==> src/rtl/ddsm_cfg_sequencer.sv <==
// rtl/ddsm_cfg_sequencer.sv - MASH delta-sigma modulator reconfiguration sequencer
// Accepts a validated config, then runs reset, settle, optional phase adjust and done.
module ddsm_cfg_sequencer #(
  parameter int RST_CYCLES    = 4,
  parameter int SETTLE_CYCLES = 8,
  parameter int CNT_W         = 8
) (
  input  logic        i_clk,
  input  logic        i_rst_n,
  input  logic        i_cfg_valid,
  output logic        o_cfg_ready,
  input  logic [11:0] i_seed,
  input  logic [1:0]  i_sel_order,
  input  logic [3:0]  i_mash_bit,
  input  logic        i_sel_frac,
  input  logic        i_phase_req,
  output logic [11:0] o_seed,
  output logic [1:0]  o_sel_order,
  output logic [3:0]  o_mash_bit,
  output logic        o_sel_frac,
  output logic        o_mashreseten,
  output logic        o_phaseadjusten,
  output logic        o_busy,
  output logic        o_done,
  output logic        o_err
);

  typedef enum logic [2:0] {
    S_IDLE,
    S_RESET,
    S_SETTLE,
    S_PHASE,
    S_DONE
  } state_t;

  localparam logic [CNT_W-1:0] RST_LAST    = CNT_W'(RST_CYCLES - 1);
  localparam logic [CNT_W-1:0] SETTLE_LAST = CNT_W'(SETTLE_CYCLES - 1);
  localparam logic [3:0]       MASH_MAX    = 4'd8;

  state_t           state;
  logic [CNT_W-1:0] cnt;
  logic             phase_req;
  logic [3:0]       mash_clamped;

  assign mash_clamped = (i_mash_bit > MASH_MAX) ? MASH_MAX : i_mash_bit;
  assign o_cfg_ready  = (state == S_IDLE);
  assign o_busy       = ~o_cfg_ready;

  always_ff @(posedge i_clk or negedge i_rst_n) begin
    if (!i_rst_n) begin
      state           <= S_IDLE;
      cnt             <= '0;
      phase_req       <= 1'b0;
      o_seed          <= '0;
      o_sel_order     <= '0;
      o_mash_bit      <= '0;
      o_sel_frac      <= 1'b0;
      o_mashreseten   <= 1'b0;
      o_phaseadjusten <= 1'b0;
      o_done          <= 1'b0;
      o_err           <= 1'b0;
    end else begin
      // Pulse outputs default low; each state raises its own for one cycle.
      o_err           <= 1'b0;
      o_done          <= 1'b0;
      o_phaseadjusten <= 1'b0;
      case (state)
        S_IDLE: begin
          if (i_cfg_valid) begin
            if (i_sel_order == 2'd3) begin
              o_err <= 1'b1;
            end else begin
              o_seed        <= i_seed;
              o_sel_order   <= i_sel_order;
              o_mash_bit    <= mash_clamped;
              o_sel_frac    <= i_sel_frac;
              phase_req     <= i_phase_req;
              cnt           <= '0;
              o_mashreseten <= 1'b1;
              state         <= S_RESET;
            end
          end
        end
        S_RESET: begin
          if (cnt == RST_LAST) begin
            o_mashreseten <= 1'b0;
            cnt           <= '0;
            state         <= S_SETTLE;
          end else begin
            cnt <= cnt + 1'b1;
          end
        end
        S_SETTLE: begin
          if (cnt == SETTLE_LAST) begin
            cnt <= '0;
            if (phase_req) begin
              o_phaseadjusten <= 1'b1;
              state           <= S_PHASE;
            end else begin
              o_done <= 1'b1;
              state  <= S_DONE;
            end
          end else begin
            cnt <= cnt + 1'b1;
          end
        end
        S_PHASE: begin
          o_done <= 1'b1;
          state  <= S_DONE;
        end
        S_DONE: begin
          state <= S_IDLE;
        end
        default: begin
          state <= S_IDLE;
        end
      endcase
    end
  end

endmodule
==> config.mk <==
export PLATFORM = asap7
export DESIGN_NAME = ddsm_cfg_sequencer
export DESIGN_NICKNAME = d
export VERILOG_FILES = /design/src/rtl/ddsm_cfg_sequencer.sv
export SDC_FILE = /design/constraint.sdc
export NUM_CORES = 1
export LEC_CHECK = 0
export ABC_AREA = 1
export BUFFER_PORTS_ARGS = -buffer_cell BUFx2_ASAP7_75t_R
export CAP_MARGIN = 10
export CORE_UTILIZATION = 49
export CORNER = TC
export CTS_CLUSTER_SIZE = 8
export DETAILED_ROUTE_END_ITERATION = 12
export PLACE_DENSITY = 0.85
export RECOVER_POWER = 100
export SYNTH_ARGS = -nofsm -noshare
export SYNTH_HDL_FRONTEND = slang
export SYNTH_SLANG_ARGS = --single-unit
==> constraint.sdc <==
# times in ps, capacitances in fF
create_clock -name i_clk -period 560 [get_ports i_clk]
set_input_delay 112 -clock i_clk [delete_from_list [all_inputs] [get_ports i_clk]]
set_output_delay 112 -clock i_clk [all_outputs]
set_load 3 [all_outputs]
* Word level (Yosys, flattened, before mapping)
Index checks and enable logic that the tools add are counted.
** Cells by class
- $add $sub $neg :: 1
- Magnitude comparators :: 1
- Equal/unequal tests :: 10
- Muxes and demuxes :: 25
- Bitwise operators :: 2
- Reduce and logical (&&, ||, !) cells :: 7
** Operators by type and width (count)
- 2-to-1 mux 8 bit :: 4
- case mux 8 bit (3 select lines) :: 1
- 2-to-1 mux 3 bit :: 5
- case mux 3 bit (4 select lines) :: 1
- 2-to-1 mux 1 bit :: 11
- adder 8 x 1 -> 8 bit, second input constant :: 1
- == test 8 x 2 -> 1 bit, second input constant :: 1
- == test 8 x 3 -> 1 bit, second input constant :: 1
- != test 2 bit, second input constant :: 4
- AND reduction 4 bit :: 2
- == test 3 x 2 -> 1 bit, second input constant :: 2
- AND reduction 3 bit :: 2
- greater-than comparator 4 bit, second input constant :: 1
- 2-to-1 mux 4 bit :: 1
- case mux 1 bit (2 select lines) :: 2
- == test 3 x 1 -> 1 bit, second input constant :: 1
- logical NOT 3 bit :: 1
- nonzero test 3 bit :: 1
- == test 2 bit, second input constant :: 1
- NOT 1 bit :: 2
- nonzero test 2 bit :: 1
** Storage, ports and cells
- Flip-flop bits (word level) :: 35
- Input bits :: 23
- Output and inout port bits :: 25
- Word-level logic and storage cells :: 57

* Longest topological paths before layout
Gate-level depths: netlist (run 1).
- Depth in word-level cells :: 4
- Mapped depth :: 7
- Mapped depth without buffers :: 7

* Worst setup path before layout (run 1)
Ideal clock, no wire load.
- Kind :: register -> output
- From :: register state[0]
- To :: output port o_cfg_ready
- Arrival :: 150.2 ps
- Data required time :: 448.0 ps
- Path slack :: 297.8 ps
- Cell stages (with the launch flop) :: 5
- Path buffers :: 3
- Path through :: DFFASRHQNx1 -> BUFx6f -> AND3x1 -> BUFx6f -> BUFx6f
** On the way
- Longest elaborated chain between the ends :: 1
** Ends and longest elaborated chain
- start: declaration :: line 40 : state_t state;
- start signal: assignment :: line 51 : state <= S_IDLE;
- start signal: assignment :: line 80 : state <= S_RESET;
- start signal: assignment :: line 88 : state <= S_SETTLE;
- logical NOT 3 bit :: line 46 : assign o_cfg_ready = (state == S_IDLE);
- end: declaration :: line 11 : output logic o_cfg_ready,
No other way between the ends.

* Worst setup path in the final report (run 1)
- From :: register state[0]
- To :: output port o_busy
** On the way
- Longest elaborated chain between the ends :: 2
** Ends and longest elaborated chain
- logical NOT 3 bit :: line 46
- NOT 1 bit :: line 47 : assign o_busy = ~o_cfg_ready;
- end: declaration :: line 23 : output logic o_busy,
No other way between the ends.

==> results.sh, run 1 <==
export IMPL_hp_start="o_mashreseten"
export IMPL_p_leak_nw=21.32
export IMPL_min_to="o_mashreseten"
export IMPL_drive_gt1_frac=0.2852
export IMPL_synthDistinctLibCells=29
export IMPL_p_clk_frac=0.133
export IMPL_startpoint_type="flop"
export IMPL_drv_slew=0
export IMPL_grt_usage=0.06800
export IMPL_globalRouteOverflowTotal=0
export IMPL_fin_ws_ps=150.5
export IMPL_fillCellCount=261
export IMPL_fin_crit_sh=0.7312
export IMPL_synthAdderAreaFrac=0
export IMPL_relSlewSlack=0.3637
export IMPL_status="completed"
export IMPL_end_kind="primary output"
export IMPL_cts_htree_levels=2
export IMPL_ctsResizeCount=0
export IMPL_regArea_um2=13.27
export IMPL_p_int_mw=0.2029
export IMPL_hold_buffers=0
export IMPL_worst_pin_slew_ps=203.6
export IMPL_vdd_ir_drop_max_uv=2086
export IMPL_final_net_count=292
export IMPL_path_class="reg2out"
export IMPL_die_height_um=9.451
export IMPL_globalplace_congestion=0.5517
export IMPL_hold_violations=0
export IMPL_startpoint="state[0]"
export IMPL_min_path_cells=1
export IMPL_path_max_fanout=19
export IMPL_fin_util=0.6210
export IMPL_synth_warning_count=1
export IMPL_num_vias=1803
export IMPL_period_needed_ps=409.5
export IMPL_synth_avg_cell_area_um2=0.1447
export IMPL_combPwrFrac=0.519
export IMPL_wire_per_inst_um=1.410
export IMPL_cts_root_buffer="BUFx2"
export IMPL_ioPinCount=48
export IMPL_r2r_end="phase_req"
export IMPL_fmax_mhz=2442
export IMPL_cts_tree="done"
export IMPL_p_sw_mw=0.1591
export IMPL_cts_buffers=5
export IMPL_drt_iter0_drc=20
export IMPL_cts_setup_buffers=0
export IMPL_drt_wl_total_um=457
export IMPL_layout_common_cells="BUFx2 (52), INVx1 (38), DFFASRHQNx1 (35), TIEHIx1 (35), NAND2x1 (17)"
export IMPL_fin_setup_tns_ps=0
export IMPL_start_util=0.5045
export IMPL_drc=0
export IMPL_drv_cap=0
export IMPL_synth_area_um2=27.21
export IMPL_syn_instance_count=188
export IMPL_drt_vias_per_instance=5.565
export IMPL_fin_skew_ps=5.322
export IMPL_post_place_ws_ps=207.5
export IMPL_antenna_cells=0
export IMPL_synth_xor_area_share=0.04126
export IMPL_critPathRequiredTime_ps=448
export IMPL_rr_startpoint="state[0]"
export IMPL_multi_input_area_um2=11.08
export IMPL_rows=27
export IMPL_clkTransAtPathRegs_ps=32
export IMPL_design_core_area_um2=53.93
export IMPL_reg2regPathDepth=5
export IMPL_rsz0062_at_grt="false"
export IMPL_yosysSeqAreaShare=0.4877
export IMPL_grt_max_degree=36
export IMPL_arrival_ps=297
export IMPL_cts_sinks=35
export IMPL_die_w_um=9.451
export IMPL_p_seq_frac=0.348
export IMPL_postRouteAntennaNets=0
export IMPL_rrSetupSlack_ps=179
export IMPL_grt_pass1_wl_um=772
export IMPL_ys_ff_latch=35
export IMPL_clock_latency_ps=53
export IMPL_grt_pass1_vias=1761
export IMPL_synth_compound_area_share=0.1581
export IMPL_dp_hpwl_um=364.9
export IMPL_finalSetupViolations=0
export IMPL_total_power_mw=0.3620
export IMPL_powerDensity_mw_per_mm2=10810
export IMPL_synthSimpleGateAreaFrac=0.2101
export IMPL_drt_pass1_iterations=3
export IMPL_clockBufferDepth=2
export IMPL_syn2layout_area_growth_pct=23.10
export IMPL_hp_class="reg2reg"
export IMPL_portBuffers=47
export IMPL_die_area_um2=89.32
export IMPL_synth_comb_area_leader="simple AND/OR/NAND/NOR gates"
export IMPL_swShare=0.4394
export IMPL_final_common_cell="BUFx2"
[cell usage after synthesis (all sizes together)]
cell type	n	area share
AND2	4	0.013
AND3	15	0.048
AND4	1	0.0038
AO21	19	0.063
AO31	2	0.017
AOI21	8	0.034
BUF	7	0.035
DFFASRHQN	35	0.49
INV	40	0.066
NAND2	18	0.062
NAND3	3	0.018
NOR2	14	0.049
NOR3	1	0.0059
OAI21	9	0.039
OAI22	1	0.0054
OR2	1	0.0032
OR3	1	0.0032
OR4	1	0.0038
TIEHI	1	0.0016
XNOR2	2	0.012
XOR2	5	0.029
[flip-flops by register name, summed over array words and instances, names as in the netlist]
register / count
o_sel_frac: 1
o_sel_order: 2
o_phaseadjusten: 1
o_done: 1
o_seed: 12
cnt: 8
o_mash_bit: 4
phase_req: 1
state: 3
o_mashreseten: 1
o_err: 1
[cells by family after synthesis]
family | Yosys count
AND/OR/NAND/NOR | 59
flip-flops | 35
AO/OA/AOI/OAI | 39
buffers and inverters | 47
XOR/XNOR | 7
other | 1
[worst max path at each step]
stage | to | slack [ps] | depth (start not counted)
2_1_floorplan | o_cfg_ready | 298 | 4
3_3_place_gp | o_busy | 207 | 3
3_5_place_dp | o_busy | 207 | 3
4_1_cts | o_busy | 144 | 3
5_1_grt | o_busy | 136 | 3
6_report | o_busy | 151 | 3
[routing by layer]
metal  part of all wire  wire length (um)  track usage  up-vias
M1                    -                 -            -      708
M2                 0.37               170       0.1452      973
M3                 0.46               210       0.1305       95
M4                 0.10                47      0.02821       27
M5                0.063                29      0.03093        0
M6                    0                 0            0        0
M7                    0                 0            0        -
[final cells by class]
type | count | area share
Tap cell | 54 | 0.04702
Sequential cell | 35 | 0.3962
Multi-Input combinational cell | 105 | 0.3309
Clock inverter | 1 | 0.002177
Timing Repair Buffer | 47 | 0.1023
Clock buffer | 7 | 0.02220
Inverter | 40 | 0.05355
Tie cell | 35 | 0.04571
[stage by stage]
stage               cell area, um2  hold slack [ps]  instances
global route                 33.49            58.90        324
CTS                          33.56            56.13        324
finish                       33.49            55.99        324
global placement             32.75            57.18        316
floorplan                    28.69            55.00        222
detailed placement           32.75            57.57        316
[worst max-delay path, cell delays in order (launching register included)]
cell	delay [ps]
DFFASRHQNx1	92
AND3x1	88
INVx1	31
BUFx2	33
[power groups by stage]
stage / Combinational, mW / Sequential, mW / Clock, mW
after global routing: 0.198 / 0.128 / 0.0506
after global placement: 0.188 / 0.128 / 0
after floorplan: 0.167 / 0.122 / 0
after CTS: 0.191 / 0.126 / 0.0487
after detailed placement: 0.190 / 0.129 / 0
final: 0.188 / 0.126 / 0.0482
Note: power is estimated with default switching activity, not from simulation.
==> run 2: changes to the inputs <==
ABC_AREA = 0   (was 1)
CORE_UTILIZATION = 48   (was 49)
PLACE_DENSITY = 0.88   (was 0.85)
clock period = 340 ps   (was 560 ps; I/O delays follow)
==> run 2 against run 1 <==
  * Sequential cell count unchanged
  * Non-clock buffer count unchanged
  * Final cell count down 5.6%
  * Critical path type is now reg2reg
  * Synthesized cell count down 8.5%
==> results.sh, run 2 <==
export IMPL_status="completed"
export IMPL_ctsResizeCount=0
export IMPL_synthSimpleGateAreaFrac=0.2154
export IMPL_placed_cells=298
export IMPL_num_vias=1709
export IMPL_p_seq_frac=0.374
export IMPL_wl_m2_um=163
export IMPL_syn_instance_count=172
export IMPL_relSlewSlack=0.5444
export IMPL_final_net_count=276
export IMPL_synth_xor_area_share=0.01284
export IMPL_reg2regPathDepth=5
export IMPL_vdd_ir_drop_max_uv=3542
export IMPL_drv_slew=0
export IMPL_drv_cap=0
export IMPL_r2r_end="o_seed[3]"
export IMPL_hp_class="in2reg"
export IMPL_cp_endpoint="o_seed[3]"
export IMPL_ioPinCount=48
export IMPL_cp_slowest_cell="DFFASRHQNx1"
export IMPL_rsz0062_at_grt="false"
export IMPL_clockBufferDepth=2
export IMPL_period_needed_ps=309.9
export IMPL_ys_ff_latch=35
export IMPL_final_common_cell="BUFx2"
export IMPL_cts_buffers=5
export IMPL_drc=0
export IMPL_synth_ff_type="DFFASRHQNx1"
export IMPL_design_core_area_um2=50.42
export IMPL_start_util=0.4954
export IMPL_fin_util=0.6171
export IMPL_worst_path_buf_inv=0
export IMPL_cts_root_buffer="BUFx2"
export IMPL_fin_cells=306
export IMPL_ys_top_cells_by_area="DFFASRHQNx1 (53%), AO21x1 (6.7%), INVx1 (5.8%)"
export IMPL_synth_area_um2=24.98
export IMPL_globalRouteOverflowTotal=0
export IMPL_crit_chain="AND3x1 > NAND2x1 > NOR2x1 > AND2x2 > AO21x1"
export IMPL_rr_startpoint="state[0]"
export IMPL_path_class="reg2reg"
export IMPL_grt_pass1_vias=1601
export IMPL_critPathRequiredTime_ps=373
export IMPL_path_max_fanout=18
export IMPL_reg_top3="o_seed: 12 flops, cnt: 8 flops, o_mash_bit: 4 flops"
export IMPL_powerDensity_mw_per_mm2=17480
export IMPL_multi_input_area_um2=9.215
export IMPL_fin_skew_ps=4.478
export IMPL_regArea_um2=13.27
export IMPL_die_height_um=9.213
export IMPL_synthAdderAreaFrac=0
export IMPL_drive_gt1_frac=0.3504
export IMPL_antenna_cells=0
export IMPL_synth_comb_area_leader="simple AND/OR/NAND/NOR gates"
export IMPL_fin_setup_tns_ps=0
export IMPL_regMostFlops="o_seed"
export IMPL_portBuffers=47
export IMPL_hold_violations=0
export IMPL_cts_tree="done"
export IMPL_largest_reg_flops=12
export IMPL_p_int_mw=0.3278
export IMPL_startpoint_type="flop"
export IMPL_dp_hpwl_um=338.7
export IMPL_hold_buffers=0
export IMPL_die_area_um2=84.88
export IMPL_clkTransAtPathRegs_ps=30
export IMPL_wl_m4_um=35
export IMPL_fin_crit_sh=0.9115
export IMPL_slowest_delay_ps=92
export IMPL_drt_wl_total_um=433
export IMPL_synth_compound_area_share=0.1459
export IMPL_syn2layout_area_growth_pct=24.57
export IMPL_swShare=0.3972
export IMPL_drt_pass1_iterations=2
export IMPL_rows=26
export IMPL_async_flop_share=1.000
export IMPL_startpoint="state[0]"
export IMPL_arrival_ps=343
export IMPL_grt_max_degree=36
export IMPL_crit_family="simple AND/OR/NAND/NOR gates"
export IMPL_cts_htree_levels=2
export IMPL_fin_area_um2=31.11
export IMPL_wl_m3_um=196
export IMPL_yosysSeqAreaShare=0.5312
export IMPL_die_w_um=9.213
export IMPL_synth_common_cells="DFFASRHQNx1 (35), INVx1 (33), AO21x1 (19), AND2x2 (16)"
export IMPL_fmax_mhz=3227
export IMPL_drt_vias_per_instance=5.585
export IMPL_globalplace_congestion=0.5161
export IMPL_cts_setup_buffers=0
export IMPL_end_kind="flop"
export IMPL_grt_pass1_wl_um=716
export IMPL_combPwrFrac=0.497
export IMPL_cts_sinks=35
export IMPL_synthDistinctLibCells=26
export IMPL_worst_path_stages=5
export IMPL_p_clk_frac=0.129
export IMPL_total_power_mw=0.5439
export IMPL_synth_most_common_cell="DFFASRHQNx1"
export IMPL_layout_common_cells="BUFx2 (54), DFFASRHQNx1 (35), TIEHIx1 (35)"
export IMPL_p_leak_nw=20.35
export IMPL_synth_warning_count=1
export IMPL_grt_usage=0.06575
export IMPL_rrSetupSlack_ps=30
export IMPL_synth_avg_cell_area_um2=0.1452
export IMPL_drt_iter0_drc=54
export IMPL_fillCellCount=287
export IMPL_synth_top_area_frac=0.5312
export IMPL_yosys_area_top_type="DFFASRHQNx1"
export IMPL_finalSetupViolations=0
export IMPL_wire_per_inst_um=1.415
export IMPL_clock_latency_ps=51
export IMPL_worst_pin_slew_ps=145.8
export IMPL_postRouteAntennaNets=0
export IMPL_placed_cell_area_um2=30.53
export IMPL_p_sw_mw=0.2160
[run 2: cell count changes in the layout (fill, tap and decap cells not counted), moves of 4 or more]
cell     change
AND3x1       -7
XOR2x2       -4
OR4x1        +4
NOR2x1      -10
OR3x1        +6
INVx1        -5
OA21x2       +7
NAND2x1      -8
AOI21x1      -8
AO21x1       +4
AND2x2      +12
[run 2: cell families (layout without fill, tap and decap cells)]
| family | Yosys count | in the layout |
|---|---|---|
| simple gates | 57 | 57 |
| other cells | 1 | 35 |
| flops | 35 | 35 |
| compound gates | 37 | 37 |
| buf+inv | 40 | 88 |
| xor+xnor | 2 | 2 |
[run 2: worst min path at each step]
stage | start | endpoint | slack, ps | cells after the start
5_1_grt | i_cfg_valid | o_err | 32 | 2
2_1_floorplan | i_rst_n | cnt[0] | 47 | 0
3_3_place_gp | o_mashreseten | o_mashreseten | 68 | 2
4_1_cts | i_cfg_valid | o_err | 36 | 2
6_report | i_cfg_valid | o_err | 36 | 2
3_5_place_dp | o_mashreseten | o_mashreseten | 69 | 2
[run 2: stage by stage]
| stage | worst slack (ps) | hold slack (ps) |
|---|---|---|
| floorplan | 67.35 | 46.84 |
| global placement | 49.74 | 68.20 |
| detailed placement | 45.80 | 69.45 |
| CTS | 37.42 | 36.31 |
| global route | 17.15 | 32.26 |
| finish | 30.10 | 35.75 |
[run 2: cell type report]
cell class                 count  share of cell area
sequential                    35              0.4264
multi-input combinational     96              0.2962
timing repair buffer          47              0.1101
tie                           35             0.04920
tap                           52             0.04873
inverter                      33             0.04639
clock buffer                   8             0.02296
[run 2: power by group through the flow]
stage                     Sequential, mW  Combinational [mW]  Clock, mW
final                              0.203               0.270     0.0701
after floorplan                    0.198               0.234          0
after global routing               0.207               0.284     0.0742
after CTS                          0.204               0.275     0.0712
after detailed placement           0.207               0.274          0
after global placement             0.206               0.271          0
[run 2: layer usage]
layer  vias up  global-route usage  part of all wire
M6           0                   0                 0
M3          98              0.1171              0.45
M7           -                   0                 0
M2         891              0.1451              0.38
M4          42             0.02378             0.081
M5           2             0.04074             0.088
M1         676                   -                 -
==> run 3: changes to the inputs <==
CORE_UTILIZATION = 49   (was 48)
PLACE_DENSITY = 0.86   (was 0.88)
clock period = 350 ps   (was 340 ps; I/O delays follow)
==> run 3 against run 2 <==
  * Via count increased by 2.6%
  * First-iteration DRC count down 37%
  * Clock skew decreased by 0.55 ps
  * Largest cell class unchanged
  * Maximum frequency grew 0.64%
==> results.sh, run 3 (synthesis results as in run 2) <==
export IMPL_relSlewSlack=0.5184
export IMPL_fin_skew_ps=3.928
export IMPL_vdd_ir_drop_max_uv=3257
export IMPL_cts_buffers=5
export IMPL_num_vias=1754
export IMPL_fillCellCount=291
export IMPL_ctsResizeCount=0
export IMPL_ioPinCount=48
export IMPL_cts_root_buffer="BUFx2"
export IMPL_path_class="reg2reg"
export IMPL_drive_gt1_frac=0.3478
export IMPL_hp_class="in2reg"
export IMPL_wire_per_inst_um=1.430
export IMPL_cts_htree_levels=2
export IMPL_drv_slew=0
export IMPL_die_height_um=9.139
export IMPL_cts_setup_buffers=0
export IMPL_fin_crit_sh=0.8798
export IMPL_startpoint_type="flop"
export IMPL_drv_cap=0
export IMPL_syn2layout_area_growth_pct=24.69
export IMPL_postRouteAntennaNets=0
export IMPL_finalSetupViolations=0
export IMPL_globalplace_congestion=0.5294
export IMPL_end_kind="flop"
export IMPL_dp_hpwl_um=343.3
export IMPL_grt_max_degree=36
export IMPL_min_path_cells=2
export IMPL_reg_top3="o_seed: 12 flops, cnt: 8 flops, o_mash_bit: 4 flops"
export IMPL_status="completed"
export IMPL_rows=26
export IMPL_cts_tree="done"
export IMPL_clkTransAtPathRegs_ps=30
export IMPL_rsz0062_at_grt="false"
export IMPL_fmax_mhz=3248
export IMPL_min_to="o_err"
export IMPL_period_needed_ps=307.9
export IMPL_hp_start="i_cfg_valid"
export IMPL_portBuffers=47
export IMPL_layout_common_cells="BUFx2 (52), DFFASRHQNx1 (35), TIEHIx1 (35)"
export IMPL_final_net_count=276
export IMPL_r2r_end="o_seed[5]"
export IMPL_fin_setup_tns_ps=0
export IMPL_powerDensity_mw_per_mm2=17110
export IMPL_rrSetupSlack_ps=42
export IMPL_drt_iter0_drc=34
export IMPL_regMostFlops="o_seed"
export IMPL_clock_latency_ps=50
export IMPL_fin_cells=305
export IMPL_antenna_cells=0
export IMPL_grt_usage=0.06594
export IMPL_drt_wl_total_um=436
export IMPL_clockBufferDepth=2
export IMPL_drc=0
export IMPL_die_area_um2=83.52
export IMPL_die_w_um=9.139
export IMPL_globalRouteOverflowTotal=0
export IMPL_grt_pass1_wl_um=721
export IMPL_design_core_area_um2=49.66
export IMPL_final_common_cell="BUFx2"
export IMPL_placed_cells=298
export IMPL_cts_sinks=35
export IMPL_drt_pass1_iterations=2
export IMPL_hold_violations=0
export IMPL_largest_reg_flops=12
export IMPL_fin_util=0.6271
export IMPL_path_max_fanout=18
export IMPL_worst_pin_slew_ps=154.1
export IMPL_arrival_ps=341
export IMPL_grt_pass1_vias=1630
export IMPL_p_leak_nw=20.45
export IMPL_total_power_mw=0.5329
export IMPL_reg2regPathDepth=5
export IMPL_hold_buffers=0
export IMPL_start_util=0.5030
export IMPL_rr_startpoint="state[0]"
export IMPL_drt_vias_per_instance=5.751
export IMPL_critPathRequiredTime_ps=384
run 3: cell types whose count changed in the layout (fill, tap and decap cells not counted):
cell,change
BUFx8,+1
BUFx2,-2
run 3: critical path, stage by stage (launching register included):
cell and delay [ps]:
DFFASRHQNx1 92, AND3x1 47, NAND2x1 31, NOR2x1 63, AND2x2 38, AO21x1 16
run 3: final cells by class:
| cell class | instances | area, um2 | share of cell area |
|---|---|---|---|
| Tie cell | 35 | 1.531 | 0.04916 |
| Inverter | 33 | 1.443 | 0.04635 |
| Timing Repair Buffer | 47 | 3.426 | 0.1100 |
| Sequential cell | 35 | 13.27 | 0.4260 |
| Multi-Input combinational cell | 96 | 9.215 | 0.2959 |
| Clock buffer | 7 | 0.7436 | 0.02388 |
| Tap cell | 52 | 1.516 | 0.04869 |
run 3: worst max path at each step:
stage                        start   endpoint  slack, ps  depth (start not counted)
after floorplan           state[1]     cnt[7]         77                          5
after CTS                 state[0]     o_busy         47                          3
after global routing      state[0]  o_seed[5]         29                          5
after detailed placement  state[0]     cnt[7]         54                          5
final                     state[0]  o_seed[5]         42                          5
after global placement    state[0]     cnt[7]         60                          5
run 3: layer usage:
metal / part of all wire / global-route usage / routed length [um] / vias up
M2: 0.35 / 0.1424 / 153 / 930
M6: 0 / 0 / 0 / 0
M3: 0.49 / 0.1255 / 213 / 110
M1: - / - / - / 675
M5: 0.071 / 0.03403 / 31 / 0
M4: 0.087 / 0.02251 / 38 / 39
M7: 0 / 0 / 0 / -
run 3: power breakdown:
| part | switching [mW] | internal, mW | leakage [nW] |
|---|---|---|---|
| clock network | 0.0369 | 0.0360 | 0.887 |
| logic | 0.143 | 0.119 | 13.8 |
| registers | 0.0301 | 0.168 | 5.76 |
run 3: per-stage QoR:
step	hold slack [ps]	instance area, um2	setup slack [ps]
final	34.94	31.14	42.08
after global routing	32.88	31.14	29.01
after CTS	36.89	31.27	46.91
after detailed placement	69.64	30.53	54.50
after global placement	68.19	30.53	59.77
after floorplan	48.84	26.46	77.35
